$ cat config.mk
export PLATFORM = ihp-sg13g2
export DESIGN_NAME = inv_mix_iter_flat
export DESIGN_NICKNAME = d
export VERILOG_FILES = /design/src/rtl/inv_mix_iter_if.sv /design/src/rtl/inv_mix_iter.sv /design/src/flat_wrapper.sv
export SDC_FILE = /design/constraint.sdc
export NUM_CORES = 1
export LEC_CHECK = 0
export ABC_AREA = 0
export BUFFER_PORTS_ARGS = -buffer_cell sg13g2_buf_2
export CAP_MARGIN = 20
export CORE_MARGIN = 18
export CORE_UTILIZATION = 29
export CTS_BUF_LIST = sg13g2_buf_4 sg13g2_buf_8
export CTS_CLUSTER_DIAMETER = 80
export DETAILED_ROUTE_END_ITERATION = 6
export HOLD_SLACK_MARGIN = 0.12
export PLACE_DENSITY = 0.46
export REMOVE_ABC_BUFFERS = 1
export SLEW_MARGIN = 10
export SYNTH_ARGS = -nofsm -noshare
export SYNTH_HDL_FRONTEND = slang
export SYNTH_SLANG_ARGS = --single-unit
$ cat constraint.sdc
create_clock -name clk -period 2.2 [get_ports clk]
set_clock_uncertainty 0.15 [all_clocks]
set_input_delay 0.11 -clock clk [delete_from_list [all_inputs] [get_ports clk]]
set_output_delay 0.11 -clock clk [all_outputs]
set_load 0.005 [all_outputs]
$ cat src/rtl/inv_mix_iter_if.sv
// Handshake bundle for the inverse nibble-mixing layer: input block channel
// and output block channel, each valid/ready with a 16*NCOL-bit payload.
interface inv_mix_iter_if #(
    parameter int unsigned NCOL = 4
);
    localparam int unsigned DW = 16 * NCOL;

    logic          in_valid;
    logic          in_ready;
    logic [DW-1:0] in_data;
    logic          out_valid;
    logic          out_ready;
    logic [DW-1:0] out_data;

    // Producer of input blocks / consumer of output blocks
    modport master (
        output in_valid,
        output in_data,
        output out_ready,
        input  in_ready,
        input  out_valid,
        input  out_data
    );

    // The unmixing block itself
    modport slave (
        input  in_valid,
        input  in_data,
        input  out_ready,
        output in_ready,
        output out_valid,
        output out_data
    );
endinterface

$ cat src/rtl/inv_mix_iter.sv
// Iterative inverse column mix for the decrypt round: captures one block,
// unmixes one 16-bit column per clock, then holds the result until taken.
module inv_mix_iter #(
    parameter int unsigned NCOL = 4
) (
    input  logic              clk,
    input  logic              rst,
    input  logic              clr,
    inv_mix_iter_if.slave     bus
);
    localparam int unsigned DW = 16 * NCOL;
    localparam int unsigned CW = (NCOL > 1) ? $clog2(NCOL) : 1;

    // Reject an empty state at elaboration time
    if (NCOL < 1) begin : g_ncol_check
        $error("inv_mix_iter: NCOL must be at least 1");
    end

    typedef enum logic [1:0] {
        S_IDLE = 2'd0,
        S_BUSY = 2'd1,
        S_DONE = 2'd2
    } state_t;

    state_t        state_q, state_d;
    logic [DW-1:0] st_q, st_d;
    logic [CW-1:0] cnt_q, cnt_d;

    // Inverse of C0=N3^N2, C1=N0, C2=N0^N1, C3=N2 on one 16-bit column
    function automatic logic [15:0] inv_col(input logic [15:0] c);
        logic [3:0] c0, c1, c2, c3;
        c0 = c[3:0];
        c1 = c[7:4];
        c2 = c[11:8];
        c3 = c[15:12];
        return {c0 ^ c3, c3, c2 ^ c1, c1};
    endfunction

    // State, block and column-counter registers
    always_ff @(posedge clk or posedge rst) begin
        if (rst) begin
            state_q <= S_IDLE;
            st_q    <= '0;
            cnt_q   <= '0;
        end else begin
            state_q <= state_d;
            st_q    <= st_d;
            cnt_q   <= cnt_d;
        end
    end

    // Next-state: capture in IDLE, unmix column cnt in BUSY, hold in DONE
    always_comb begin
        state_d = state_q;
        st_d    = st_q;
        cnt_d   = cnt_q;

        if (clr) begin
            state_d = S_IDLE;
            st_d    = '0;
            cnt_d   = '0;
        end else begin
            unique case (state_q)
                S_IDLE: begin
                    if (bus.in_valid) begin
                        st_d    = bus.in_data;
                        cnt_d   = '0;
                        state_d = S_BUSY;
                    end
                end
                S_BUSY: begin
                    for (int unsigned k = 0; k < NCOL; k++) begin
                        if (cnt_q == CW'(k)) begin
                            st_d[16*k +: 16] = inv_col(st_q[16*k +: 16]);
                        end
                    end
                    if (cnt_q == CW'(NCOL - 1)) begin
                        cnt_d   = '0;
                        state_d = S_DONE;
                    end else begin
                        cnt_d   = cnt_q + CW'(1);
                    end
                end
                S_DONE: begin
                    if (bus.out_ready) begin
                        state_d = S_IDLE;
                    end
                end
                default: begin
                    state_d = S_IDLE;
                    st_d    = '0;
                    cnt_d   = '0;
                end
            endcase
        end
    end

    // Handshake flags are pure decodes of the registered state
    assign bus.in_ready  = (state_q == S_IDLE);
    assign bus.out_valid = (state_q == S_DONE);
    assign bus.out_data  = st_q;

endmodule

$ cat src/flat_wrapper.sv
// flat-port wrapper written by rule: the top's interface ports become plain ports
module inv_mix_iter_flat 
#(
    parameter int unsigned NCOL = 4
)
  (clk, rst, clr, bus_in_valid, bus_in_data, bus_out_ready, bus_in_ready, bus_out_valid, bus_out_data);
  inv_mix_iter_if #(.NCOL(NCOL)) bus_i ();
  input  logic clk;
  input  logic rst;
  input  logic clr;
  input wire logic [$bits(bus_i.in_valid)-1:0] bus_in_valid;
  input wire logic [$bits(bus_i.in_data)-1:0] bus_in_data;
  input wire logic [$bits(bus_i.out_ready)-1:0] bus_out_ready;
  output wire logic [$bits(bus_i.in_ready)-1:0] bus_in_ready;
  output wire logic [$bits(bus_i.out_valid)-1:0] bus_out_valid;
  output wire logic [$bits(bus_i.out_data)-1:0] bus_out_data;
  assign bus_i.in_valid = bus_in_valid;
  assign bus_i.in_data = bus_in_data;
  assign bus_i.out_ready = bus_out_ready;
  assign bus_in_ready = bus_i.in_ready;
  assign bus_out_valid = bus_i.out_valid;
  assign bus_out_data = bus_i.out_data;
  inv_mix_iter #(.NCOL(NCOL)) u_core (.clk(clk), .rst(rst), .clr(clr), .bus(bus_i));
endmodule
# Word level (Yosys, flattened, before mapping)
# Index checks and enable logic that the tools add are counted.
# W data, S select, Z words.
[word_totals] output_inout_bits=66 reg_bits=68 inputBits=69 elab_cells=51
[classes] bitwise=8 addsub=1 mux=16 eq_ne=12 reduce_logical=8
[op_table] op="$pmux W64 S3" n=1
[op_table] op="$mux W64" n=2
[op_table] op="$mux W16" n=4
[op_table] op="$xor A4 B4 Y4" n=8
[op_table] op="$reduce_and A3 Y1" n=5
[op_table] op="$mux W2" n=7
[op_table] op="$ne A3 B2 Y1 const B" n=4
[op_table] op="$pmux W2 S3" n=2
[op_table] op="$eq A2 B2 Y1 const B" n=3
[op_table] op="$ne A3 B3 Y1 const B" n=2
[op_table] op="$eq A2 B1 Y1 const B" n=2
[op_table] op="$logic_not A2 Y1" n=2
[op_table] op="$add A2 B1 Y2 const B" n=1
[op_table] op="$ne A2 B2 Y1 const B" n=1
[op_table] op="$reduce_and A2 Y1" n=1

# Depth between registers and ports, before layout
# Gate-level depths: netlist (run 1).
[depth] ltp_word=4 ltp_mapped=7 depth_no_buf=4

# Least setup slack after synthesis (run 1)
# OpenSTA, ideal clock, no wires.
[synth_path] kind="register to register" from="reg u_core.state_q[0]" to="reg u_core.st_q[8] (netlist: u_core.bus.out_data[8])" t_required_ns=1.928 path_stages_with_launch=7 t_arrival_ns=0.879 path_slack_ns=1.049 synth_period_minus_slack_ns=1.151 path_cell_list="dfrbpq_1 -> buf_16 -> nor2b_2 -> nand2b_1 -> a21oi_2 -> buf_4 -> mux2_1"
[synth_via] elab_chain_len=3 word_cells_on_any_way=9 classes_between="eq/ne: 5; mux: 2; reduce/logical: 2"
[synth_lines] element="start, declared" line="inv_mix_iter.sv:25" source="state_t state_q, state_d;"
[synth_lines] element="start signal, assigned" line="inv_mix_iter.sv:46" source="state_q <= state_d;"
[synth_lines] element="$eq A2 B1 Y1, or another cell as far along" line="inv_mix_iter.sv:63" source="unique case (state_q)"
[synth_lines] element="$ne A3 B2 Y1 (no source line), or another cell as far along"
[synth_lines] element="$reduce_and A3 Y1 (no source line) or $mux W64 (tied branches)"
[synth_lines] element="end signal, assigned" line="inv_mix_iter.sv:47" source="st_q <= st_d;"
[synth_lines] element="end, declared" line="inv_mix_iter.sv:26" source="logic [DW-1:0] st_q, st_d;"
# Parallel ways exist; a longest one is shown, timed or not.
# A chain may end at the register's enable or synchronous reset.

# Worst setup path after layout (run 1)
[layout_path] from="reg u_core.cnt_q[1]" to="reg u_core.st_q[52] (netlist: u_core.bus.out_data[52])"
[layout_via] elab_chain_len=3
[layout_lines] element="start, declared" line="inv_mix_iter.sv:27" source="logic [CW-1:0] cnt_q, cnt_d;"
[layout_lines] element="start signal, assigned" line="inv_mix_iter.sv:48" source="cnt_q <= cnt_d;"
[layout_lines] element="$eq A2 B2 Y1" line="inv_mix_iter.sv:73" source="if (cnt_q == CW'(k)) begin"
[layout_lines] element="$ne A3 B2 Y1 (no source line)"
[layout_lines] element="$reduce_and A3 Y1 (no source line)"
# No other way between the ends.

==> results of run 1 <==
-- cells in the mapped netlist --
library cell  number  area [µm²]
a21o_1             1       12.70
a21oi_1           25       226.8
a21oi_2            7       101.6
a22oi_1           19       206.1
and2_1             6       54.43
and3_1            18       228.6
buf_1              9       65.32
buf_16             4       181.4
buf_2             14       127.0
buf_4              6       87.09
buf_8              8       188.7
dfrbpq_1          68        3331
inv_1             35       190.5
inv_2              1       7.258
mux2_1            33       598.8
nand2_1           62       450.0
nand2b_1          17       154.2
nand2b_2           1       14.52
nand3_1           13       117.9
nand3b_1           6       76.20
nor2_1            35       254.0
nor2b_1           22       199.6
nor2b_2            2       25.40
nor3_2             1       16.33
o21ai_1           89       807.4
or2_1              1       9.072
-- state kept, by name (all words and copies together), names as in the netlist --
register / flops
u_core.cnt_q: 2
u_core.state_q: 2
u_core.bus.out_data: 64
-- kinds of logic after synthesis --
logic type / after synthesis / synth area share (%)
compound gates: 141 / 17.52
buf+inv: 77 / 10.96
flops: 68 / 43.08
mux: 33 / 7.744
simple gates: 184 / 20.70
-- path summary, 6_finish.rpt --
check,end,startpoint,cells past startpoint,slack (ps)
max,u_core.bus.out_data[52]$_DFFE_PP0P_,u_core.cnt_q[1]$_DFFE_PP0P_,6,310
min,u_core.bus.out_data[55]$_DFFE_PP0P_,u_core.bus.out_data[55]$_DFFE_PP0P_,2,160
max reg2reg,u_core.bus.out_data[52]$_DFFE_PP0P_,u_core.cnt_q[1]$_DFFE_PP0P_,6,310
min reg2reg,u_core.bus.out_data[55]$_DFFE_PP0P_,u_core.bus.out_data[55]$_DFFE_PP0P_,2,160
max in group asynchronous,u_core.bus.out_data[57]$_DFFE_PP0P_,rst,5,910
min in group asynchronous,u_core.bus.out_data[45]$_DFFE_PP0P_,rst,3,490
-- critical path: cells and delay by family (launching register included) --
kind	cells	cell delay, ps
compound gates	2	610
buf+inv	2	560
flops	1	230
simple gates	2	220
-- metal layers --
layer	vias to the layer above	track usage (%)	part of all wire [%]
Metal4	3	0.1231	1.6
Metal5	-	0	0.038
Metal1	2223	-	-
Metal2	1886	16.43	51
Metal3	56	12.37	48
-- power by group through the flow --
stage | clock [mW] | combinational [mW] | sequential [mW]
finish | 0.956 | 0.487 | 1.86
global route | 1.03 | 0.541 | 1.87
CTS | 0.975 | 0.495 | 1.86
detailed placement | 0 | 0.415 | 1.88
global placement | 0 | 0.413 | 1.88
floorplan | 0 | 0.198 | 1.87
-- layout make-up --
type                    count  area [µm²]  share of cell area, %
repair buffers            259        2781                  26.92
flip-flops and latches     68        3331                  32.24
multi-input cells         358        3554                  34.40
clock inverters            12       65.32                 0.6322
inverters                  36       197.8                  1.914
clock buffers              17       401.0                  3.881
-- through the flow --
stage | hold WS, ps | setup slack [ps] | instance area (µm²) | power [mW] | cells
floorplan | 12.72 | 192.5 | 7083 | 2.069 | 462
global placement | 149.3 | 633.5 | 8689 | 2.290 | 649
detailed placement | 151.3 | 613.3 | 8689 | 2.294 | 649
CTS | 161.2 | 346.2 | 10330 | 3.334 | 750
global route | 179.8 | 203.9 | 10330 | 3.446 | 750
finish | 157.9 | 312.1 | 10330 | 3.304 | 750
-- repair_timing --
action | 4_1_cts | 5_1_grt
endpoints found under the hold margin | 73 | 0
resized for setup | 0 | 0
hold buffers | 72 | 0
==> results.sh, run 1 <==
export IMPL_tightest_slew_ps=573.7
export IMPL_antenna_found_initial=0
export IMPL_violations="fanout limit"
export IMPL_cap_violations=0
export IMPL_tns_ps=0
export IMPL_power_density_nw_per_um2=319.8
export IMPL_crit_path_max_incr_delay_ps=450
export IMPL_switching_share_pct=20.06
export IMPL_rows=42
export IMPL_cts_buffers=17
export IMPL_slew_headroom_pct=77.12
export IMPL_avgViaCountPerCell=5.557
export IMPL_grtUsageTotal_pct=7.127
export IMPL_pwr_share_clk_pct=28.9
export IMPL_fmax_ghz=0.5297
export IMPL_grt_remaining_overflow=0
export IMPL_io_buffers=134
export IMPL_n_tap_cell=0
export IMPL_synth_area_um2=7733
export IMPL_grt_pass1_wl_um=31980
export IMPL_n_antenna_cell=0
export IMPL_cts_sinks=68
export IMPL_seq_area_frac_synth_pct=43.08
export IMPL_fin_crit_ps=1888
export IMPL_die_h_um=199.3
export IMPL_crit_required_ps=2160
export IMPL_vias=4168
export IMPL_yosys_warnings=1
export IMPL_endpoint_kind="flop"
export IMPL_synth_seq_cells=68
export IMPL_period_share_pct=85.81
export IMPL_drive_gt1_share_pct=22.13
export IMPL_hpwl_um=15960
export IMPL_crit_path_max_fanout=8
export IMPL_fillers=1672
export IMPL_combPwrFrac_pct=14.7
export IMPL_gp_congestion=0.5425
export IMPL_initial_utilization_pct=29.93
export IMPL_cts_max_path_buffers=2
export IMPL_cp_arrival_ps=1850
export IMPL_rsz0062_at_grt="false"
export IMPL_vdd_drop_max_v=0.004565
export IMPL_hold_violations=0
export IMPL_power_leakage_nw=1026
export IMPL_metal3_length_um=9978
export IMPL_drt_metal2_wl_um=10620
export IMPL_final_cell_mix="137 x buf_2, 89 x o21ai_1, 72 x dlygate4sd3_1, 68 x dfrbpq_1, 62 x nand2_1"
export IMPL_layout_cells_most_common="buf_2"
export IMPL_avgSynthCellArea_um2=15.37
export IMPL_grt_max_degree=17
export IMPL_switching_power_mw=0.6628
export IMPL_worstSkewPairLatency_ps=230
export IMPL_cts_root_buf="buf_8"
export IMPL_htreeDepth=4
export IMPL_die_x_um=199.3
export IMPL_setup_viol=0
export IMPL_ios=135
export IMPL_core_um2=25830
export IMPL_post_route_util_pct=39.99
export IMPL_grt_pass1_vias=4519
export IMPL_final_nets=809
export IMPL_seqPwrFrac_pct=56.3
export IMPL_wirelength_um=20940
export IMPL_intPower_mw=2.641
export IMPL_cts_setup_buffers=0
export IMPL_drc=0
export IMPL_crit_path_start_kind="flop"
export IMPL_finalMaxSlewViolations=0
export IMPL_ant_nets=0
export IMPL_clk_pin_slew_ps=30
export IMPL_drt_initial_drc_count=177
export IMPL_drv_fanout=1
export IMPL_area_growth_pct=33.60
export IMPL_wl_metal4_um=337
export IMPL_synthCells=503
export IMPL_worst_hold_path_type="flop to flop"
export IMPL_synth_distinct_cells=26
export IMPL_crit_slowest_cell="o21ai_1"
export IMPL_crit_type="flop to flop"
export IMPL_drt_pass1_iterations=4
export IMPL_path_cells="buf_1 > and2_1 > and2_1 > o21ai_1 > o21ai_1 > dlygate4sd3_1"
export IMPL_dieArea_um2=39720
export IMPL_cts_tree="done"
export IMPL_wl_per_cell_um=27.92
export IMPL_outcome="finished with violations"
No activity file was read; power rests on OpenSTA's default activity.
==> run 2: changes to the inputs <==
RECOVER_POWER = 100   (was not set)
==> run 2 against run 1 <==
The run still ends with fanout limit unresolved. Wire length fell by 0.54%. Non-clock buffer count did not move. Count of clock-buffer cells in the layout did not move. Cell count did not move. Fmax rose by 0.68%.
==> results.sh, run 2 (synthesis results as in run 1) <==
export IMPL_crit_type="flop to flop"
export IMPL_intPower_mw=2.621
export IMPL_layout_cells_non_filler=750
export IMPL_ios=135
export IMPL_tns_ps=0
export IMPL_seq_area_um2=3331
export IMPL_layout_cells_most_common="buf_1"
export IMPL_cts_root_buf="buf_8"
export IMPL_ctsHoldBuffers=72
export IMPL_hpwl_um=15960
export IMPL_crit_path_max_fanout=8
export IMPL_whs_ps=156.8
export IMPL_finalMaxSlewViolations=0
export IMPL_final_cell_mix="120 x buf_1, 89 x o21ai_1, 72 x dlygate4sd3_1, 68 x dfrbpq_1, 67 x buf_2"
export IMPL_avgViaCountPerCell=5.591
export IMPL_path_cells="buf_1 > and2_1 > and2_1 > o21ai_1 > o21ai_1 > dlygate4sd3_1"
export IMPL_switching_power_mw=0.6607
export IMPL_antenna_found_initial=0
export IMPL_rows=42
export IMPL_power_leakage_nw=1024
export IMPL_seqPwrFrac_pct=56.7
export IMPL_htreeDepth=4
export IMPL_area_growth_pct=31.68
export IMPL_reg2reg_to="u_core.bus.out_data[52]$_DFFE_PP0P_"
export IMPL_fillers=1713
export IMPL_n_tap_cell=0
export IMPL_wirelength_um=20830
export IMPL_grtUsageTotal_pct=7.127
export IMPL_n_antenna_cell=0
export IMPL_cts_buffers=17
export IMPL_min_delay_worst_endpoint="u_core.bus.out_data[55]$_DFFE_PP0P_"
export IMPL_fin_crit_ps=1875
export IMPL_cp_arrival_ps=1830
export IMPL_crit_slowest_cell="o21ai_1"
export IMPL_largest_reg_flops=64
export IMPL_post_cts_resized=0
export IMPL_cap_violations=0
export IMPL_cts_setup_buffers=0
export IMPL_tightest_slew_ps=606.1
export IMPL_cts_sinks=68
export IMPL_placedInstanceArea_um2=8689
export IMPL_io_buffers=134
export IMPL_crit_reg2reg_launch="u_core.cnt_q[1]$_DFFE_PP0P_"
export IMPL_outcome="finished with violations"
export IMPL_drv_fanout=1
export IMPL_period_share_pct=85.24
export IMPL_drive_gt1_share_pct=12.13
export IMPL_reg2reg_depth=6
export IMPL_wl_per_cell_um=27.77
export IMPL_finalPower_mw=3.283
export IMPL_worstSkewPairLatency_ps=230
export IMPL_vias=4193
export IMPL_fmax_ghz=0.5333
export IMPL_clk_pin_slew_ps=30
export IMPL_initial_utilization_pct=29.93
export IMPL_design_area_um2=10180
export IMPL_whs_path_depth=2
export IMPL_drt_initial_drc_count=219
export IMPL_cts_tree="done"
export IMPL_final_nets=809
export IMPL_endpoint_kind="flop"
export IMPL_reg2reg_slack_ps=320
export IMPL_grt_pass1_wl_um=31980
export IMPL_cts_max_path_buffers=2
export IMPL_switching_share_pct=20.13
export IMPL_drt_pass1_iterations=4
export IMPL_final_setup_worst_slack_ps=324.7
export IMPL_hold_start="u_core.bus.out_data[55]$_DFFE_PP0P_"
export IMPL_die_h_um=199.3
export IMPL_dieArea_um2=39720
export IMPL_crit_path_max_incr_delay_ps=440
export IMPL_crit_path_start_kind="flop"
export IMPL_drc=0
export IMPL_die_x_um=199.3
export IMPL_multi_input_area_um2=3534
export IMPL_worst_hold_path_type="flop to flop"
export IMPL_rsz0062_at_grt="false"
export IMPL_placed_cells=649
export IMPL_core_um2=25830
export IMPL_post_route_util_pct=39.42
export IMPL_vdd_drop_max_v=0.004544
export IMPL_grt_max_degree=17
export IMPL_pwr_share_clk_pct=29.1
export IMPL_hold_violations=0
export IMPL_power_density_nw_per_um2=322.4
export IMPL_crit_required_ps=2160
export IMPL_setup_viol=0
export IMPL_pre_cts_ws_ps=613.3
export IMPL_gp_congestion=0.5425
export IMPL_grt_remaining_overflow=0
export IMPL_grt_pass1_vias=4519
export IMPL_combPwrFrac_pct=14.2
export IMPL_ant_nets=0
export IMPL_slew_headroom_pct=75.83
export IMPL_violations="fanout limit"
==> run 2: worst max-delay path: cells and delay by family, from the launching register on <==
family | cells | cell delay, ps
compound gates | 2 | 600
buf+inv | 2 | 560
flops | 1 | 230
simple gates | 2 | 220
==> run 2: worst max-delay path by stage <==
stage | start | end | cells past startpoint
final | u_core.cnt_q[1]$_DFFE_PP0P_ | u_core.bus.out_data[52]$_DFFE_PP0P_ | 6
after global placement | u_core.state_q[0]$_DFFE_PP0P_ | u_core.bus.out_data[17]$_DFFE_PP0P_ | 6
after detailed placement | u_core.state_q[0]$_DFFE_PP0P_ | u_core.bus.out_data[0]$_DFFE_PP0P_ | 6
after global routing | u_core.cnt_q[0]$_DFFE_PP0P_ | u_core.bus.out_data[52]$_DFFE_PP0P_ | 6
after CTS | u_core.cnt_q[0]$_DFFE_PP0P_ | u_core.bus.out_data[60]$_DFFE_PP0P_ | 6
after floorplan | u_core.state_q[0]$_DFFE_PP0P_ | u_core.bus.out_data[10]$_DFFE_PP0P_ | 4
==> run 2: cell type report <==
| type | instances | share of cell area [%] |
|---|---|---|
| sequential | 68 | 32.72 |
| clock buffer | 17 | 3.938 |
| inverter | 36 | 1.924 |
| clock inverter | 12 | 0.6415 |
| timing repair buffer | 259 | 26.07 |
| multi-input combinational | 358 | 34.71 |
==> run 2: power by group through the flow <==
| stage | clock network [mW] | logic (mW) | registers [mW] |
|---|---|---|---|
| 5_1_grt | 1.03 | 0.520 | 1.87 |
| 6_report | 0.957 | 0.466 | 1.86 |
| 3_3_place_gp | 0 | 0.413 | 1.88 |
| 2_1_floorplan | 0 | 0.198 | 1.87 |
| 4_1_cts | 0.975 | 0.495 | 1.86 |
| 3_5_place_dp | 0 | 0.415 | 1.88 |
==> run 2: routing by layer <==
layer | vias up | GRT usage (%) | share of wire, % | wire length (µm)
Metal1 | 2226 | - | - | -
Metal2 | 1908 | 16.43 | 51 | 10550
Metal3 | 57 | 12.37 | 48 | 9987
Metal4 | 2 | 0.1231 | 1.4 | 290
Metal5 | - | 0 | 0.014 | 3
